==> config.mk <==
export PLATFORM = asap7
export DESIGN_NAME = uart_tx_asm_flat
export DESIGN_NICKNAME = d
export VERILOG_FILES = /design/src/rtl/uart_tx_asm_if.sv /design/src/rtl/uart_tx_asm.sv /design/src/flat_wrapper.sv
export SDC_FILE = /design/constraint.sdc
export NUM_CORES = 1
export LEC_CHECK = 0
export BUFFER_PORTS_ARGS = -buffer_cell BUFx2_ASAP7_75t_R
export CORE_ASPECT_RATIO = 2
export CORE_MARGIN = 1.5
export CORE_UTILIZATION = 59
export CORNER = BC
export CTS_CLUSTER_SIZE = 16
export DETAILED_ROUTE_END_ITERATION = 8
export PLACE_DENSITY = 0.81
export SYNTH_ARGS = -nofsm -noshare
export SYNTH_HDL_FRONTEND = slang
export SYNTH_SLANG_ARGS = --single-unit
export TNS_END_PERCENT = 10
==> constraint.sdc <==
# times in ps, capacitances in fF
create_clock -name clk -period 200 [get_ports clk]
set_input_delay 20 -clock clk [delete_from_list [all_inputs] [get_ports clk]]
set_output_delay 20 -clock clk [all_outputs]
set_load 1 [all_outputs]
==> src/rtl/uart_tx_asm_if.sv <==
// Parallel-side handshake and serial-side status bundle for the UART transmitter.
interface uart_tx_asm_if #(
  parameter int unsigned DATA_WIDTH = 8
);
  logic                  tx_valid;
  logic [DATA_WIDTH-1:0] tx_data;
  logic                  parity_per_byte;
  logic                  tx_ready;
  logic                  tx_out;
  logic                  busy;
  logic                  done;

  modport master (
    output tx_valid, tx_data, parity_per_byte,
    input  tx_ready, tx_out, busy, done
  );

  modport slave (
    input  tx_valid, tx_data, parity_per_byte,
    output tx_ready, tx_out, busy, done
  );
endinterface

==> src/rtl/uart_tx_asm.sv <==
// UART transmitter, one bit per clk, even parity per frame or per byte, with a
// single-entry holding register so consecutive frames leave no idle gap.
module uart_tx_asm #(
  parameter int unsigned DATA_WIDTH = 8,
  parameter int unsigned STOP_BITS  = 1
) (
  input  logic          clk,
  input  logic          rst,
  uart_tx_asm_if.slave  bus_io
);

  if (DATA_WIDTH < 8 || (DATA_WIDTH % 8) != 0) begin : g_bad_width
    $error("uart_tx_asm: DATA_WIDTH must be a non-zero multiple of 8");
  end
  if (STOP_BITS < 1 || STOP_BITS > 4) begin : g_bad_stop
    $error("uart_tx_asm: STOP_BITS must be in 1..4");
  end

  localparam int unsigned CntW = $clog2(DATA_WIDTH) + 1;

  typedef enum logic [2:0] {StIdle, StStart, StData, StParity, StStop} state_e;

  state_e                state_q, state_d;
  logic [DATA_WIDTH-1:0] hold_q, hold_d;
  logic                  hold_ppb_q, hold_ppb_d;
  logic                  hold_full_q, hold_full_d;
  logic [DATA_WIDTH-1:0] shift_q, shift_d;
  logic                  mode_q, mode_d;
  logic                  par_q, par_d;
  logic [CntW-1:0]       bit_cnt_q, bit_cnt_d;
  logic [CntW-1:0]       byte_cnt_q, byte_cnt_d;
  logic [1:0]            stop_cnt_q, stop_cnt_d;
  logic                  tx_out_q, tx_out_d;
  logic                  done_q, done_d;

  logic            accept, load, last_stop, data_end, more_bytes;
  logic [CntW-1:0] byte_nxt;

  assign accept     = bus_io.tx_valid && !hold_full_q;
  assign last_stop  = (stop_cnt_q == 2'(STOP_BITS - 1));
  assign byte_nxt   = byte_cnt_q + CntW'(1);
  assign more_bytes = (byte_nxt < CntW'(DATA_WIDTH / 8));
  assign data_end   = (mode_q && (bit_cnt_q[2:0] == 3'd7)) ||
                      (bit_cnt_q == CntW'(DATA_WIDTH - 1));
  // Holding register empties into the shifter from IDLE or from the last stop cycle.
  assign load       = hold_full_q &&
                      ((state_q == StIdle) || ((state_q == StStop) && last_stop));

  // State register
  always_ff @(posedge clk or posedge rst) begin
    if (rst) begin
      state_q <= StIdle;
    end else begin
      state_q <= state_d;
    end
  end

  // Next-state logic
  always_comb begin
    state_d = state_q;
    case (state_q)
      StIdle:   if (hold_full_q) state_d = StStart;
      StStart:  state_d = StData;
      StData:   if (data_end) state_d = StParity;
      StParity: state_d = (mode_q && more_bytes) ? StData : StStop;
      StStop:   if (last_stop) state_d = hold_full_q ? StStart : StIdle;
      default:  state_d = StIdle;
    endcase
  end

  // Datapath next-state
  always_comb begin
    hold_d      = hold_q;
    hold_ppb_d  = hold_ppb_q;
    hold_full_d = hold_full_q;
    shift_d     = shift_q;
    mode_d      = mode_q;
    par_d       = par_q;
    bit_cnt_d   = bit_cnt_q;
    byte_cnt_d  = byte_cnt_q;
    stop_cnt_d  = stop_cnt_q;

    if (load) begin
      hold_full_d = 1'b0;
      shift_d     = hold_q;
      mode_d      = hold_ppb_q;
    end else if (accept) begin
      hold_full_d = 1'b1;
      hold_d      = bus_io.tx_data;
      hold_ppb_d  = bus_io.parity_per_byte;
    end

    case (state_q)
      StStart: begin
        bit_cnt_d  = '0;
        byte_cnt_d = '0;
        par_d      = 1'b0;
      end
      StData: begin
        shift_d   = shift_q >> 1;
        bit_cnt_d = bit_cnt_q + CntW'(1);
        par_d     = par_q ^ shift_q[0];
      end
      StParity: begin
        // Per-byte mode restarts the parity accumulator for the next byte.
        par_d      = 1'b0;
        stop_cnt_d = '0;
        if (mode_q && more_bytes) byte_cnt_d = byte_nxt;
      end
      StStop:  stop_cnt_d = stop_cnt_q + 2'd1;
      default: ;
    endcase
  end

  always_ff @(posedge clk or posedge rst) begin
    if (rst) begin
      hold_q      <= '0;
      hold_ppb_q  <= 1'b0;
      hold_full_q <= 1'b0;
      shift_q     <= '0;
      mode_q      <= 1'b0;
      par_q       <= 1'b0;
      bit_cnt_q   <= '0;
      byte_cnt_q  <= '0;
      stop_cnt_q  <= '0;
    end else begin
      hold_q      <= hold_d;
      hold_ppb_q  <= hold_ppb_d;
      hold_full_q <= hold_full_d;
      shift_q     <= shift_d;
      mode_q      <= mode_d;
      par_q       <= par_d;
      bit_cnt_q   <= bit_cnt_d;
      byte_cnt_q  <= byte_cnt_d;
      stop_cnt_q  <= stop_cnt_d;
    end
  end

  // Output logic; tx_out and done are registered so done lines up with the last stop bit.
  always_comb begin
    tx_out_d = 1'b1;
    done_d   = 1'b0;
    case (state_q)
      StStart:  tx_out_d = 1'b0;
      StData:   tx_out_d = shift_q[0];
      StParity: tx_out_d = par_q;
      StStop:   done_d   = last_stop;
      default:  ;
    endcase
  end

  always_ff @(posedge clk or posedge rst) begin
    if (rst) begin
      tx_out_q <= 1'b1;
      done_q   <= 1'b0;
    end else begin
      tx_out_q <= tx_out_d;
      done_q   <= done_d;
    end
  end

  assign bus_io.tx_out   = tx_out_q;
  assign bus_io.done     = done_q;
  assign bus_io.busy     = (state_q != StIdle);
  assign bus_io.tx_ready = !hold_full_q;

endmodule

==> src/flat_wrapper.sv <==
// flat-port wrapper written by rule: the top's interface ports become plain ports
module uart_tx_asm_flat 
#(
  parameter int unsigned DATA_WIDTH = 8,
  parameter int unsigned STOP_BITS  = 1
)
  (clk, rst, bus_io_tx_valid, bus_io_tx_data, bus_io_parity_per_byte, bus_io_tx_ready, bus_io_tx_out, bus_io_busy, bus_io_done);
  uart_tx_asm_if #(.DATA_WIDTH(DATA_WIDTH)) bus_io_i ();
  input  logic clk;
  input  logic rst;
  input wire logic [$bits(bus_io_i.tx_valid)-1:0] bus_io_tx_valid;
  input wire logic [$bits(bus_io_i.tx_data)-1:0] bus_io_tx_data;
  input wire logic [$bits(bus_io_i.parity_per_byte)-1:0] bus_io_parity_per_byte;
  output wire logic [$bits(bus_io_i.tx_ready)-1:0] bus_io_tx_ready;
  output wire logic [$bits(bus_io_i.tx_out)-1:0] bus_io_tx_out;
  output wire logic [$bits(bus_io_i.busy)-1:0] bus_io_busy;
  output wire logic [$bits(bus_io_i.done)-1:0] bus_io_done;
  assign bus_io_i.tx_valid = bus_io_tx_valid;
  assign bus_io_i.tx_data = bus_io_tx_data;
  assign bus_io_i.parity_per_byte = bus_io_parity_per_byte;
  assign bus_io_tx_ready = bus_io_i.tx_ready;
  assign bus_io_tx_out = bus_io_i.tx_out;
  assign bus_io_busy = bus_io_i.busy;
  assign bus_io_done = bus_io_i.done;
  uart_tx_asm #(.DATA_WIDTH(DATA_WIDTH), .STOP_BITS(STOP_BITS)) u_core (.clk(clk), .rst(rst), .bus_io(bus_io_i));
endmodule
==> flow_metrics.env, run 1 <==
export IMPL_run_status="finished clean"
export IMPL_slew_headroom_pct=63.5
export IMPL_count_of_antenna_violating_nets_left_after_detailed_routing=0
export IMPL_synthAdderAreaFrac_pct=0
export IMPL_vdd_ir_drop_max_mv=12.1
export IMPL_core_rowCount=33
export IMPL_cts_repair_resize_count=0
export IMPL_port_buffer_count=15
export IMPL_number_of_cells_on_the_worst_reg_to_reg_path=4
export IMPL_final_setup_viol_count=0
export IMPL_pwr_share_clk_pct=13.0
export IMPL_antennaDiodeCount=0
export IMPL_die_h_um=12.2
export IMPL_ys_ff_latch=35
export IMPL_power_static_leakage_uw=0.0138
export IMPL_place_area_um2=29.0
export IMPL_worst_pin_slew_ps=117
export IMPL_power_share_sequential_pct=38.3
export IMPL_rrSetupSlack_ps=23
export IMPL_areaGrowthSynthToFinish_pct=22.9
export IMPL_timing_critical_path_from_type="register"
export IMPL_first_global_vias=1617
export IMPL_grt_pass1_wl_um=710
export IMPL_total_switching_power_uw=493
export IMPL_numClockSinks=35
export IMPL_combinational_family_with_the_most_area_after_synthesis="compound AO/OA/AOI/OAI gates"
export IMPL_ys_warnings=1
export IMPL_timing_final_hold_violations=0
export IMPL_cts_htree_levels=2
export IMPL_switching_share_pct=37.2
export IMPL_clk_pin_slew_worst_setup_hold_paths_ps=22
export IMPL_wirelength_um=406
export IMPL_setup_tns_final_ps=0
export IMPL_layout_worst_path_cycle_share_pct=88.7
export IMPL_drt_iter0_drc=45
export IMPL_die_width_um=7.59
export IMPL_synth_compound_gate_area_share_pct=20.6
export IMPL_fin_cells=285
export IMPL_critical_path_required_ps=224
export IMPL_fmax_mhz=5640
export IMPL_dpl_hpwl_um=320
export IMPL_viasPerCell=5.62
export IMPL_cts_inserted_buffers=5
export IMPL_worstSetupEndpointType="register"
export IMPL_worstHoldPathType="in2async"
export IMPL_die_area_um2=92.4
export IMPL_detail_route_drc_violations=0
export IMPL_post_route_min_period_ps=177
export IMPL_fillers=191
export IMPL_worstReg2RegEnd="u_core.shift_q[1]$_DFFE_PP0P_"
export IMPL_synth_async_sr_flop_share_pct=100
export IMPL_dominantRegCellSynth="DFFASRHQNx1_ASAP7_75t_R"
export IMPL_nets=231
export IMPL_detailedRoute_firstPassIterationCount=3
export IMPL_pwr_density_cell_nw_per_um2=43500
export IMPL_final_util_pct=75.6
export IMPL_cp_max_fo=11
export IMPL_drive_gt1_share_pct=35.2
export IMPL_worst_r2r_startpoint="u_core.stop_cnt_q[1]$_DFFE_PP0P_"
export IMPL_cts_tree="done"
export IMPL_cap_viol_max_count=0
export IMPL_cell_area_after_layout_um2=30.5
export IMPL_top_level_ports=16
export IMPL_grt_overflow_total=0
export IMPL_place_detailed_instances=267
export IMPL_synth_yosys_seq_area_share_pct=53.4
export IMPL_power_share_combinational_pct=48.7
export IMPL_skew_ps=3.05
export IMPL_setup_repair_after_global_routing_missed_its_margin="false"
export IMPL_ys_types=30
export IMPL_globalRouteTotalUtil_pct=5.82
export IMPL_wl_per_cell_um=1.42
export IMPL_worstSkewPairLatency_ps=38
export IMPL_route_vias_total=1601
export IMPL_clockRootBuffer="BUFx2_ASAP7_75t_R"
export IMPL_post_synth_inst_count=153
export IMPL_synthesized_area_per_cell_um2=0.162
export IMPL_place_gp_congestion=0.516
export IMPL_cp_data_arrival_time_ps=201
export IMPL_post_synth_instance_area_um2=24.9
export IMPL_synth_xor_area_share_pct=1.29
export IMPL_start_util_pct=61.5
export IMPL_synth_simple_gate_area_share_pct=17.8
export IMPL_final_max_slew_viol_count=0
export IMPL_critical_path_class="reg2reg"
export IMPL_internal_power_uw=834
export IMPL_grt_max_degree=27
export IMPL_cts_path_max_buffers=2
export IMPL_floorplan_core_area_um2=40.4
[metal layers]
layer  routed length, um  GRT usage (%)
M2                   124           10.2
M3                   239           13.4
M4                    29           2.35
M5                    12           2.18
M6                     0              0
M7                     0              0
[final cells by class]
class | count | area (um2) | area share, %
inverter | 13 | 0.612 | 2.00
tie | 35 | 1.53 | 5.01
multi-input combinational | 96 | 9.87 | 32.3
timing repair buffer | 33 | 2.57 | 8.40
clock buffer | 7 | 0.773 | 2.53
tap | 66 | 1.92 | 6.30
sequential | 35 | 13.3 | 43.4
[how the worst max path moves through the flow]
| stage | from | end | slack (ps) | cells past startpoint |
|---|---|---|---|---|
| after floorplan | u_core.hold_full_q$_DFFE_PP0P_ | u_core.hold_ppb_q$_DFFE_PP0P_ | 42 | 3 |
| after global placement | u_core.state_q[0]$_DFFE_PP0P_ | u_core.shift_q[6]$_DFFE_PP0P_ | 30 | 4 |
| after detailed placement | u_core.stop_cnt_q[1]$_DFFE_PP0P_ | u_core.shift_q[1]$_DFFE_PP0P_ | 28 | 4 |
| after CTS | u_core.stop_cnt_q[1]$_DFFE_PP0P_ | u_core.shift_q[1]$_DFFE_PP0P_ | 25 | 4 |
| after global routing | u_core.stop_cnt_q[1]$_DFFE_PP0P_ | u_core.shift_q[4]$_DFFE_PP0P_ | 19 | 4 |
| final | u_core.stop_cnt_q[1]$_DFFE_PP0P_ | u_core.shift_q[1]$_DFFE_PP0P_ | 23 | 4 |
[cells by family (layout without fill, tap and decap cells)]
logic type,count (synthesis),count (layout)
and+or+nand+nor,48,48
AOI/OAI and AO/OA,46,46
DFF,35,35
buffers and inverters,21,53
xor gates and xnor gates,2,2
other,1,35
[sequential cells by signal, indices dropped and copies added (netlist names), 2 cells and up]
name               count
u_core.bit_cnt_q       4
u_core.byte_cnt_q      4
u_core.hold_q          8
u_core.shift_q         8
u_core.state_q         3
u_core.stop_cnt_q      2
[metrics by stage]
step	hold slack, ps	setup slack, ps	total power, uW
after floorplan	24.4	42.0	1110
after global placement	32.8	30.5	1140
after detailed placement	33.3	28.4	1160
after CTS	3.47	24.8	1330
after global routing	2.70	18.8	1370
final	2.81	22.6	1330
[timing repair]
action	4_1_cts	5_1_grt
endpoints found under the hold margin	19	0
hold buffers	11	0
setup buffers	0	0
[cell usage after synthesis (2+ instances only)]
cell | number | area, um2
DFFASRHQNx1_ASAP7_75t_R | 35 | 13.3
OR3x4_ASAP7_75t_R | 2 | 0.262
NOR2x1_ASAP7_75t_R | 5 | 0.437
AO21x1_ASAP7_75t_R | 12 | 1.05
INVx2_ASAP7_75t_R | 3 | 0.175
OA21x2_ASAP7_75t_R | 14 | 1.43
BUFx6f_ASAP7_75t_R | 6 | 0.875
AND3x1_ASAP7_75t_R | 4 | 0.350
AND2x2_ASAP7_75t_R | 10 | 0.875
OR3x1_ASAP7_75t_R | 4 | 0.350
INVx1_ASAP7_75t_R | 10 | 0.437
OAI22x1_ASAP7_75t_R | 7 | 1.02
OAI21x1_ASAP7_75t_R | 4 | 0.467
OA211x2_ASAP7_75t_R | 4 | 0.467
NAND2x1_ASAP7_75t_R | 17 | 1.49
OR2x2_ASAP7_75t_R | 2 | 0.175
[power groups by stage]
stage / clock [uW] / combinational, uW / sequential [uW]
after floorplan: 0 / 616 / 492
after global placement: 0 / 628 / 514
after detailed placement: 0 / 638 / 517
after CTS: 174 / 645 / 509
after global routing: 183 / 673 / 518
final: 173 / 646 / 509
[placed cells by master (no fill, tap or decap)]
cell / synthesis / routed
OR2x2_ASAP7_75t_R: 2 / 2
AND4x1_ASAP7_75t_R: 1 / 1
TIEHIx1_ASAP7_75t_R: 1 / 35
OR3x4_ASAP7_75t_R: 2 / 2
NOR2x1_ASAP7_75t_R: 5 / 5
AOI21x1_ASAP7_75t_R: 1 / 1
AO32x1_ASAP7_75t_R: 1 / 1
BUFx12_ASAP7_75t_R: 0 / 1
AND3x1_ASAP7_75t_R: 4 / 4
AND5x1_ASAP7_75t_R: 1 / 1
AO21x1_ASAP7_75t_R: 12 / 12
OAI21x1_ASAP7_75t_R: 4 / 4
BUFx8_ASAP7_75t_R: 0 / 1
AOI211x1_ASAP7_75t_R: 1 / 1
DFFASRHQNx1_ASAP7_75t_R: 35 / 35
OA211x2_ASAP7_75t_R: 4 / 4
OA21x2_ASAP7_75t_R: 14 / 14
BUFx6f_ASAP7_75t_R: 6 / 1
BUFx2_ASAP7_75t_R: 1 / 31
AND2x2_ASAP7_75t_R: 10 / 10
NOR3x1_ASAP7_75t_R: 1 / 1
XOR2x2_ASAP7_75t_R: 1 / 1
AOI22x1_ASAP7_75t_R: 1 / 1
AO22x1_ASAP7_75t_R: 1 / 1
BUFx3_ASAP7_75t_R: 0 / 6
OAI22x1_ASAP7_75t_R: 7 / 7
INVx1_ASAP7_75t_R: 10 / 10
XNOR2x2_ASAP7_75t_R: 1 / 1
INVx2_ASAP7_75t_R: 3 / 3
NAND2x1_ASAP7_75t_R: 17 / 17
OR5x1_ASAP7_75t_R: 1 / 1
OR3x1_ASAP7_75t_R: 4 / 4
[critical path, cell delays in order (launching register included)]
cell and delay (ps):
DFFASRHQNx1_ASAP7_75t_R 59, AOI21x1_ASAP7_75t_R 24, NOR3x1_ASAP7_75t_R 39, AO21x1_ASAP7_75t_R 26
OAI22x1_ASAP7_75t_R 11
Power figures use the tool's default switching activity.
==> inputs of run 2 (changes only) <==
--- a/config.mk
+++ b/config.mk
@@ -13,6 +13,7 @@
 export CTS_CLUSTER_SIZE = 16
 export DETAILED_ROUTE_END_ITERATION = 8
 export PLACE_DENSITY = 0.81
+export SLEW_MARGIN = 20
 export SYNTH_ARGS = -nofsm -noshare
 export SYNTH_HDL_FRONTEND = slang
 export SYNTH_SLANG_ARGS = --single-unit
==> constraint.sdc (replaced) <==
# times in ps, capacitances in fF
create_clock -name clk -period 200 [get_ports clk]
set_input_delay 30 -clock clk [delete_from_list [all_inputs] [get_ports clk]]
set_output_delay 30 -clock clk [all_outputs]
set_load 1 [all_outputs]
==> flow_metrics.env, run 2 (synthesized netlist as in run 1, its figures left out) <==
export IMPL_run_status="finished clean"
export IMPL_setup_tns_final_ps=0
export IMPL_antennaDiodeCount=0
export IMPL_post_route_min_period_ps=182
export IMPL_fmax_mhz=5500
export IMPL_wl_per_cell_um=1.43
export IMPL_areaGrowthSynthToFinish_pct=19.6
export IMPL_worst_pin_slew_ps=115
export IMPL_floorplan_core_area_um2=40.4
export IMPL_clockRootBuffer="BUFx2_ASAP7_75t_R"
export IMPL_place_detailed_instances=267
export IMPL_drt_m2_wl_um=123
export IMPL_die_width_um=7.59
export IMPL_numClockSinks=35
export IMPL_worstHoldPathType="in2async"
export IMPL_first_global_vias=1549
export IMPL_cts_tree="done"
export IMPL_m3WireLength_um=229
export IMPL_final_util_pct=73.6
export IMPL_layout_worst_path_cycle_share_pct=91.0
export IMPL_detail_route_drc_violations=0
export IMPL_timing_critical_path_from_type="register"
export IMPL_core_rowCount=33
export IMPL_slew_headroom_pct=64.2
export IMPL_die_h_um=12.2
export IMPL_vdd_ir_drop_max_mv=12.5
export IMPL_critical_path_class="reg2out"
export IMPL_area_sequential_um2=13.3
export IMPL_die_area_um2=92.4
export IMPL_globalRouteTotalUtil_pct=5.62
export IMPL_critical_path_required_ps=170
export IMPL_cp_max_fo=7
export IMPL_grt_overflow_total=0
export IMPL_skew_ps=3.10
export IMPL_fin_cells=274
export IMPL_cp_data_arrival_time_ps=152
export IMPL_cts_hold_buffers=0
export IMPL_top_level_ports=16
export IMPL_critical_path_s_largest_stage_delay_ps=63
export IMPL_cap_viol_max_count=0
export IMPL_grt_max_degree=27
export IMPL_area_occupied_by_multi_input_gates_um2=9.87
export IMPL_drive_gt1_share_pct=31.7
export IMPL_crit_slowest_cell="DFFASRHQNx1_ASAP7_75t_R"
export IMPL_detailedRoute_firstPassIterationCount=3
export IMPL_detailroute_wirelength_m4_um=28
export IMPL_drt_iter0_drc=44
export IMPL_place_gp_congestion=0.516
export IMPL_timing_final_hold_violations=0
export IMPL_cts_path_max_buffers=2
export IMPL_setup_repair_after_global_routing_missed_its_margin="false"
export IMPL_port_buffer_count=15
export IMPL_fillers=198
export IMPL_nets=220
export IMPL_wirelength_um=392
export IMPL_cts_post_setup_buffers_inserted=0
export IMPL_biggestRegsByFlops="u_core.hold_q (8), u_core.shift_q (8)"
export IMPL_worstPathCellList="AND2x2 > NAND2x1 > BUFx2"
export IMPL_viasPerCell=5.65
export IMPL_clk_pin_slew_worst_setup_hold_paths_ps=22
export IMPL_count_of_antenna_violating_nets_left_after_detailed_routing=0
export IMPL_worstSetupEndpointType="primary output"
export IMPL_final_setup_viol_count=0
export IMPL_mostFrequentLayoutCells="35 x DFFASRHQNx1_ASAP7_75t_R, 35 x TIEHIx1_ASAP7_75t_R, 20 x BUFx2_ASAP7_75t_R, 17 x NAND2x1_ASAP7_75t_R, 14 x OA21x2_ASAP7_75t_R"
export IMPL_start_util_pct=61.5
export IMPL_pwr_density_cell_nw_per_um2=44500
export IMPL_dpl_hpwl_um=320
export IMPL_grt_pass1_wl_um=686
export IMPL_cts_inserted_buffers=5
export IMPL_power_static_leakage_uw=0.0133
export IMPL_final_max_slew_viol_count=0
export IMPL_route_vias_total=1548
export IMPL_worstSkewPairLatency_ps=37
export IMPL_cts_htree_levels=2
export IMPL_cts_repair_resize_count=0
[run 2: cell count changes in the layout (fill, tap and decap cells not counted), sizes merged]
| cell | previous run | this run |
|---|---|---|
| BUF | 40 | 29 |
[run 2: path summary, 6_finish.rpt]
| path | startpoint | end | slack [ps] | depth (start not counted) |
|---|---|---|---|---|
| hold reg to reg | u_core.shift_q[3]$_DFFE_PP0P_ | u_core.shift_q[2]$_DFFE_PP0P_ | 36 | 1 |
| max in group asynchronous | rst | u_core.shift_q[3]$_DFFE_PP0P_ | 138 | 3 |
| setup reg to reg | u_core.stop_cnt_q[1]$_DFFE_PP0P_ | u_core.shift_q[3]$_DFFE_PP0P_ | 23 | 4 |
| setup / recovery | u_core.state_q[0]$_DFFE_PP0P_ | bus_io_busy | 18 | 3 |
| min in group clk | bus_io_tx_data[5] | u_core.hold_q[5]$_DFFE_PP0P_ | 4 | 2 |
| hold / removal | rst | u_core.stop_cnt_q[0]$_DFFE_PP0P_ | 1 | 2 |
[run 2: metal layers]
metal	vias up	GRT usage (%)	share of wire, %
M1	591	-	-
M2	884	9.96	31
M3	60	12.8	58
M4	13	2.39	7.1
M5	0	2.01	2.8
M6	0	0	0
M7	-	0	0
[run 2: worst max-delay path, delay by kind of cell, from the launching register on]
| family | cells | cell delay [ps] |
|---|---|---|
| flip-flops | 1 | 63 |
| buffers and inverters | 1 | 15 |
| AND/OR/NAND/NOR | 2 | 36 |
[run 2: stage by stage]
| stage | setup slack [ps] | hold slack (ps) | power (uW) | instance area, um2 |
|---|---|---|---|---|
| global route | 10.8 | 0.526 | 1370 | 29.7 |
| finish | 18.0 | 1.13 | 1320 | 29.7 |
| CTS | 16.8 | 1.50 | 1320 | 29.7 |
| floorplan | 42.0 | 34.4 | 1110 | 26.3 |
| global placement | 30.5 | 37.8 | 1140 | 29.0 |
| detailed placement | 28.4 | 38.3 | 1160 | 29.0 |
[run 2: cell type report]
class / count / share of cell area [%]
Sequential cell: 35 / 44.6
Multi-Input combinational cell: 96 / 33.2
Tap cell: 66 / 6.47
Timing Repair Buffer: 22 / 5.93
Inverter: 13 / 2.06
Clock buffer: 7 / 2.60
Tie cell: 35 / 5.15
[run 2: where the power goes]
part           internal, uW  switching [uW]
combinational           338             304
sequential              403             105
clock                  89.7            83.1
total                   831             492
==> inputs of run 3 (changes only) <==
--- a/config.mk
+++ b/config.mk
@@ -5,10 +5,11 @@
 export SDC_FILE = /design/constraint.sdc
 export NUM_CORES = 1
 export LEC_CHECK = 0
+export ABC_AREA = 1
 export BUFFER_PORTS_ARGS = -buffer_cell BUFx2_ASAP7_75t_R
 export CORE_ASPECT_RATIO = 2
 export CORE_MARGIN = 1.5
-export CORE_UTILIZATION = 59
+export CORE_UTILIZATION = 60
 export CORNER = BC
 export CTS_CLUSTER_SIZE = 16
 export DETAILED_ROUTE_END_ITERATION = 8
==> flow_metrics.env, run 3 <==
export IMPL_pwr_density_cell_nw_per_um2=40500
export IMPL_grt_max_degree=20
export IMPL_wirelength_um=432
export IMPL_run_status="finished clean"
export IMPL_critical_path_required_ps=170
export IMPL_critical_path_s_largest_stage_delay_ps=65
export IMPL_setup_repair_after_global_routing_missed_its_margin="false"
export IMPL_final_setup_viol_count=0
export IMPL_cp_max_fo=6
export IMPL_timing_critical_path_from_type="register"
export IMPL_cts_htree_levels=2
export IMPL_post_synth_inst_count=188
export IMPL_drt_iter0_drc=27
export IMPL_mostFrequentLayoutCells="35 x DFFASRHQNx1_ASAP7_75t_R, 35 x TIEHIx1_ASAP7_75t_R, 34 x NAND2x1_ASAP7_75t_R, 30 x INVx1_ASAP7_75t_R"
export IMPL_worstSkewPairLatency_ps=38
export IMPL_final_max_slew_viol_count=0
export IMPL_start_util_pct=61.3
export IMPL_drive_gt1_share_pct=18.4
export IMPL_fillers=255
export IMPL_grt_overflow_total=0
export IMPL_cts_path_max_buffers=2
export IMPL_route_vias_total=1678
export IMPL_power_share_sequential_pct=36.3
export IMPL_synth_top_area_share_pct=48.2
export IMPL_cts_repair_resize_count=0
export IMPL_grt_pass1_wl_um=750
export IMPL_count_of_antenna_violating_nets_left_after_detailed_routing=0
export IMPL_netlist_top_cell_by_area="DFFASRHQNx1_ASAP7_75t_R"
export IMPL_clk_pin_slew_worst_setup_hold_paths_ps=24
export IMPL_crit_slowest_cell="DFFASRHQNx1_ASAP7_75t_R"
export IMPL_worstPathCellList="AND2x2 > NAND2x1 > BUFx2"
export IMPL_antennaDiodeCount=0
export IMPL_final_util_pct=73.9
export IMPL_nets=261
export IMPL_worstSetupEndpointType="primary output"
export IMPL_cts_tree="done"
export IMPL_floorplan_core_area_um2=44.9
export IMPL_wl_per_cell_um=1.35
export IMPL_die_width_um=7.79
export IMPL_m3WireLength_um=267
export IMPL_cp_data_arrival_time_ps=156
export IMPL_port_buffer_count=15
export IMPL_fin_total_pwr_uw=1340
export IMPL_cts_inserted_buffers=5
export IMPL_ys_ff_latch=35
export IMPL_vdd_ir_drop_max_mv=15.2
export IMPL_dominantRegCellSynth="DFFASRHQNx1_ASAP7_75t_R"
export IMPL_switching_share_pct=45.7
export IMPL_viasPerCell=5.24
export IMPL_worst_pin_slew_ps=107
export IMPL_first_global_vias=1657
export IMPL_detailedRoute_firstPassIterationCount=2
export IMPL_critical_path_top_delay_family="flip-flops"
export IMPL_timing_final_hold_violations=0
export IMPL_netlist_top_cells_count="35 x DFFASRHQNx1_ASAP7_75t_R, 34 x NAND2x1_ASAP7_75t_R, 30 x INVx1_ASAP7_75t_R, 25 x OAI21x1_ASAP7_75t_R, 17 x NOR2x1_ASAP7_75t_R"
export IMPL_drt_m2_wl_um=123
export IMPL_numClockSinks=35
export IMPL_layout_worst_path_cycle_share_pct=93.2
export IMPL_pwr_share_clk_pct=12.6
export IMPL_worstPathBufferInverterCount=1
export IMPL_detail_route_drc_violations=0
export IMPL_cap_viol_max_count=0
export IMPL_detailroute_wirelength_m4_um=28
export IMPL_fmax_mhz=5360
export IMPL_setup_tns_final_ps=0
export IMPL_biggestRegsByFlops="u_core.hold_q (8), u_core.shift_q (8)"
export IMPL_areaGrowthSynthToFinish_pct=20.6
export IMPL_cell_area_after_layout_um2=33.2
export IMPL_die_area_um2=97.9
export IMPL_synth_yosys_seq_area_share_pct=48.2
export IMPL_skew_ps=3.46
export IMPL_dpl_hpwl_um=354
export IMPL_total_switching_power_uw=614
export IMPL_rrSetupSlack_ps=17
export IMPL_internal_power_uw=729
export IMPL_post_route_min_period_ps=186
export IMPL_ys_warnings=1
export IMPL_critical_path_class="reg2out"
export IMPL_die_h_um=12.6
export IMPL_clockRootBuffer="BUFx2_ASAP7_75t_R"
export IMPL_place_gp_congestion=0.522
export IMPL_post_synth_top_count_cell="DFFASRHQNx1_ASAP7_75t_R"
export IMPL_core_rowCount=35
export IMPL_final_hold_worst_slack_ps=2.58
export IMPL_post_synth_instance_area_um2=27.5
export IMPL_worstHoldPathType="in2reg"
export IMPL_synthesized_area_per_cell_um2=0.146
export IMPL_synth_top_cells_by_area="DFFASRHQNx1_ASAP7_75t_R 48%, NAND2x1_ASAP7_75t_R 11%, OAI21x1_ASAP7_75t_R 11%, NOR2x1_ASAP7_75t_R 5.4%, INVx1_ASAP7_75t_R 4.8%"
export IMPL_power_static_leakage_uw=0.0140
export IMPL_globalRouteTotalUtil_pct=5.88
export IMPL_top_level_ports=16
export IMPL_slew_headroom_pct=66.4
export IMPL_synth_async_sr_flop_share_pct=100
export IMPL_power_share_combinational_pct=51.1
export IMPL_ys_types=24
export IMPL_place_area_um2=32.1
[run 3: per-layer routing]
layer / vias up / share of wire [%] / track usage, %
M5: 0 / 2.8 / 1.94
M2: 921 / 28 / 9.87
M3: 66 / 62 / 14.3
M7: - / 0 / 0
M6: 0 / 0 / 0
M1: 673 / - / -
M4: 18 / 6.5 / 1.97
[run 3: final timing paths]
kind	endpoint	from	cells after the start
max	bus_io_busy	u_core.state_q[0]$_DFFE_PP0P_	3
min	u_core.hold_q[4]$_DFFE_PP0P_	bus_io_tx_data[4]	2
max reg2reg	u_core.shift_q[3]$_DFFE_PP0P_	u_core.state_q[0]$_DFFE_PP0P_	5
max in group asynchronous	u_core.state_q[0]$_DFFE_PP0P_	rst	3
min reg2reg	u_core.byte_cnt_q[1]$_DFFE_PP0P_	u_core.byte_cnt_q[1]$_DFFE_PP0P_	1
min in group asynchronous	u_core.bit_cnt_q[0]$_DFFE_PP0P_	rst	2
[run 3: what timing repair did]
action | 4_1_cts | 5_1_grt
endpoints found under the hold margin | 0 | 4
hold buffers | 0 | 4
setup endpoints to repair | 0 | 0
setup buffers | 0 | 0
[run 3: power groups by stage]
stage	Clock, uW	Sequential, uW	Combinational [uW]
5_1_grt	180	495	720
2_1_floorplan	0	464	637
4_1_cts	170	488	687
3_5_place_dp	0	495	686
6_report	170	487	686
3_3_place_gp	0	493	679
[run 3: layout make-up]
cell class                 instances  area [um2]  area share, %
sequential                        35        13.3           40.0
multi-input combinational        116        12.2           36.7
timing repair buffer              26        2.06           6.20
tap                               70        2.04           6.15
tie                               35        1.53           4.62
inverter                          30        1.31           3.96
clock buffer                       8       0.787           2.37
[run 3: through the flow]
stage | setup slack (ps) | std cells
CTS | 12.4 | 316
global placement | 22.2 | 308
detailed placement | 20.2 | 308
finish | 13.5 | 320
global route | 6.84 | 320
floorplan | 31.0 | 222
[run 3: kinds of logic (layout without fill, tap and decap cells)]
group | after synthesis | count (layout) | share of synthesized area, %
AND/OR/NAND/NOR | 65 | 65 | 22.7
AO/OA/AOI/OAI | 47 | 47 | 19.2
buffers and inverters | 36 | 64 | 7.37
flip-flops | 35 | 35 | 48.2
XOR/XNOR | 4 | 4 | 2.33
other | 1 | 35 | 0.159
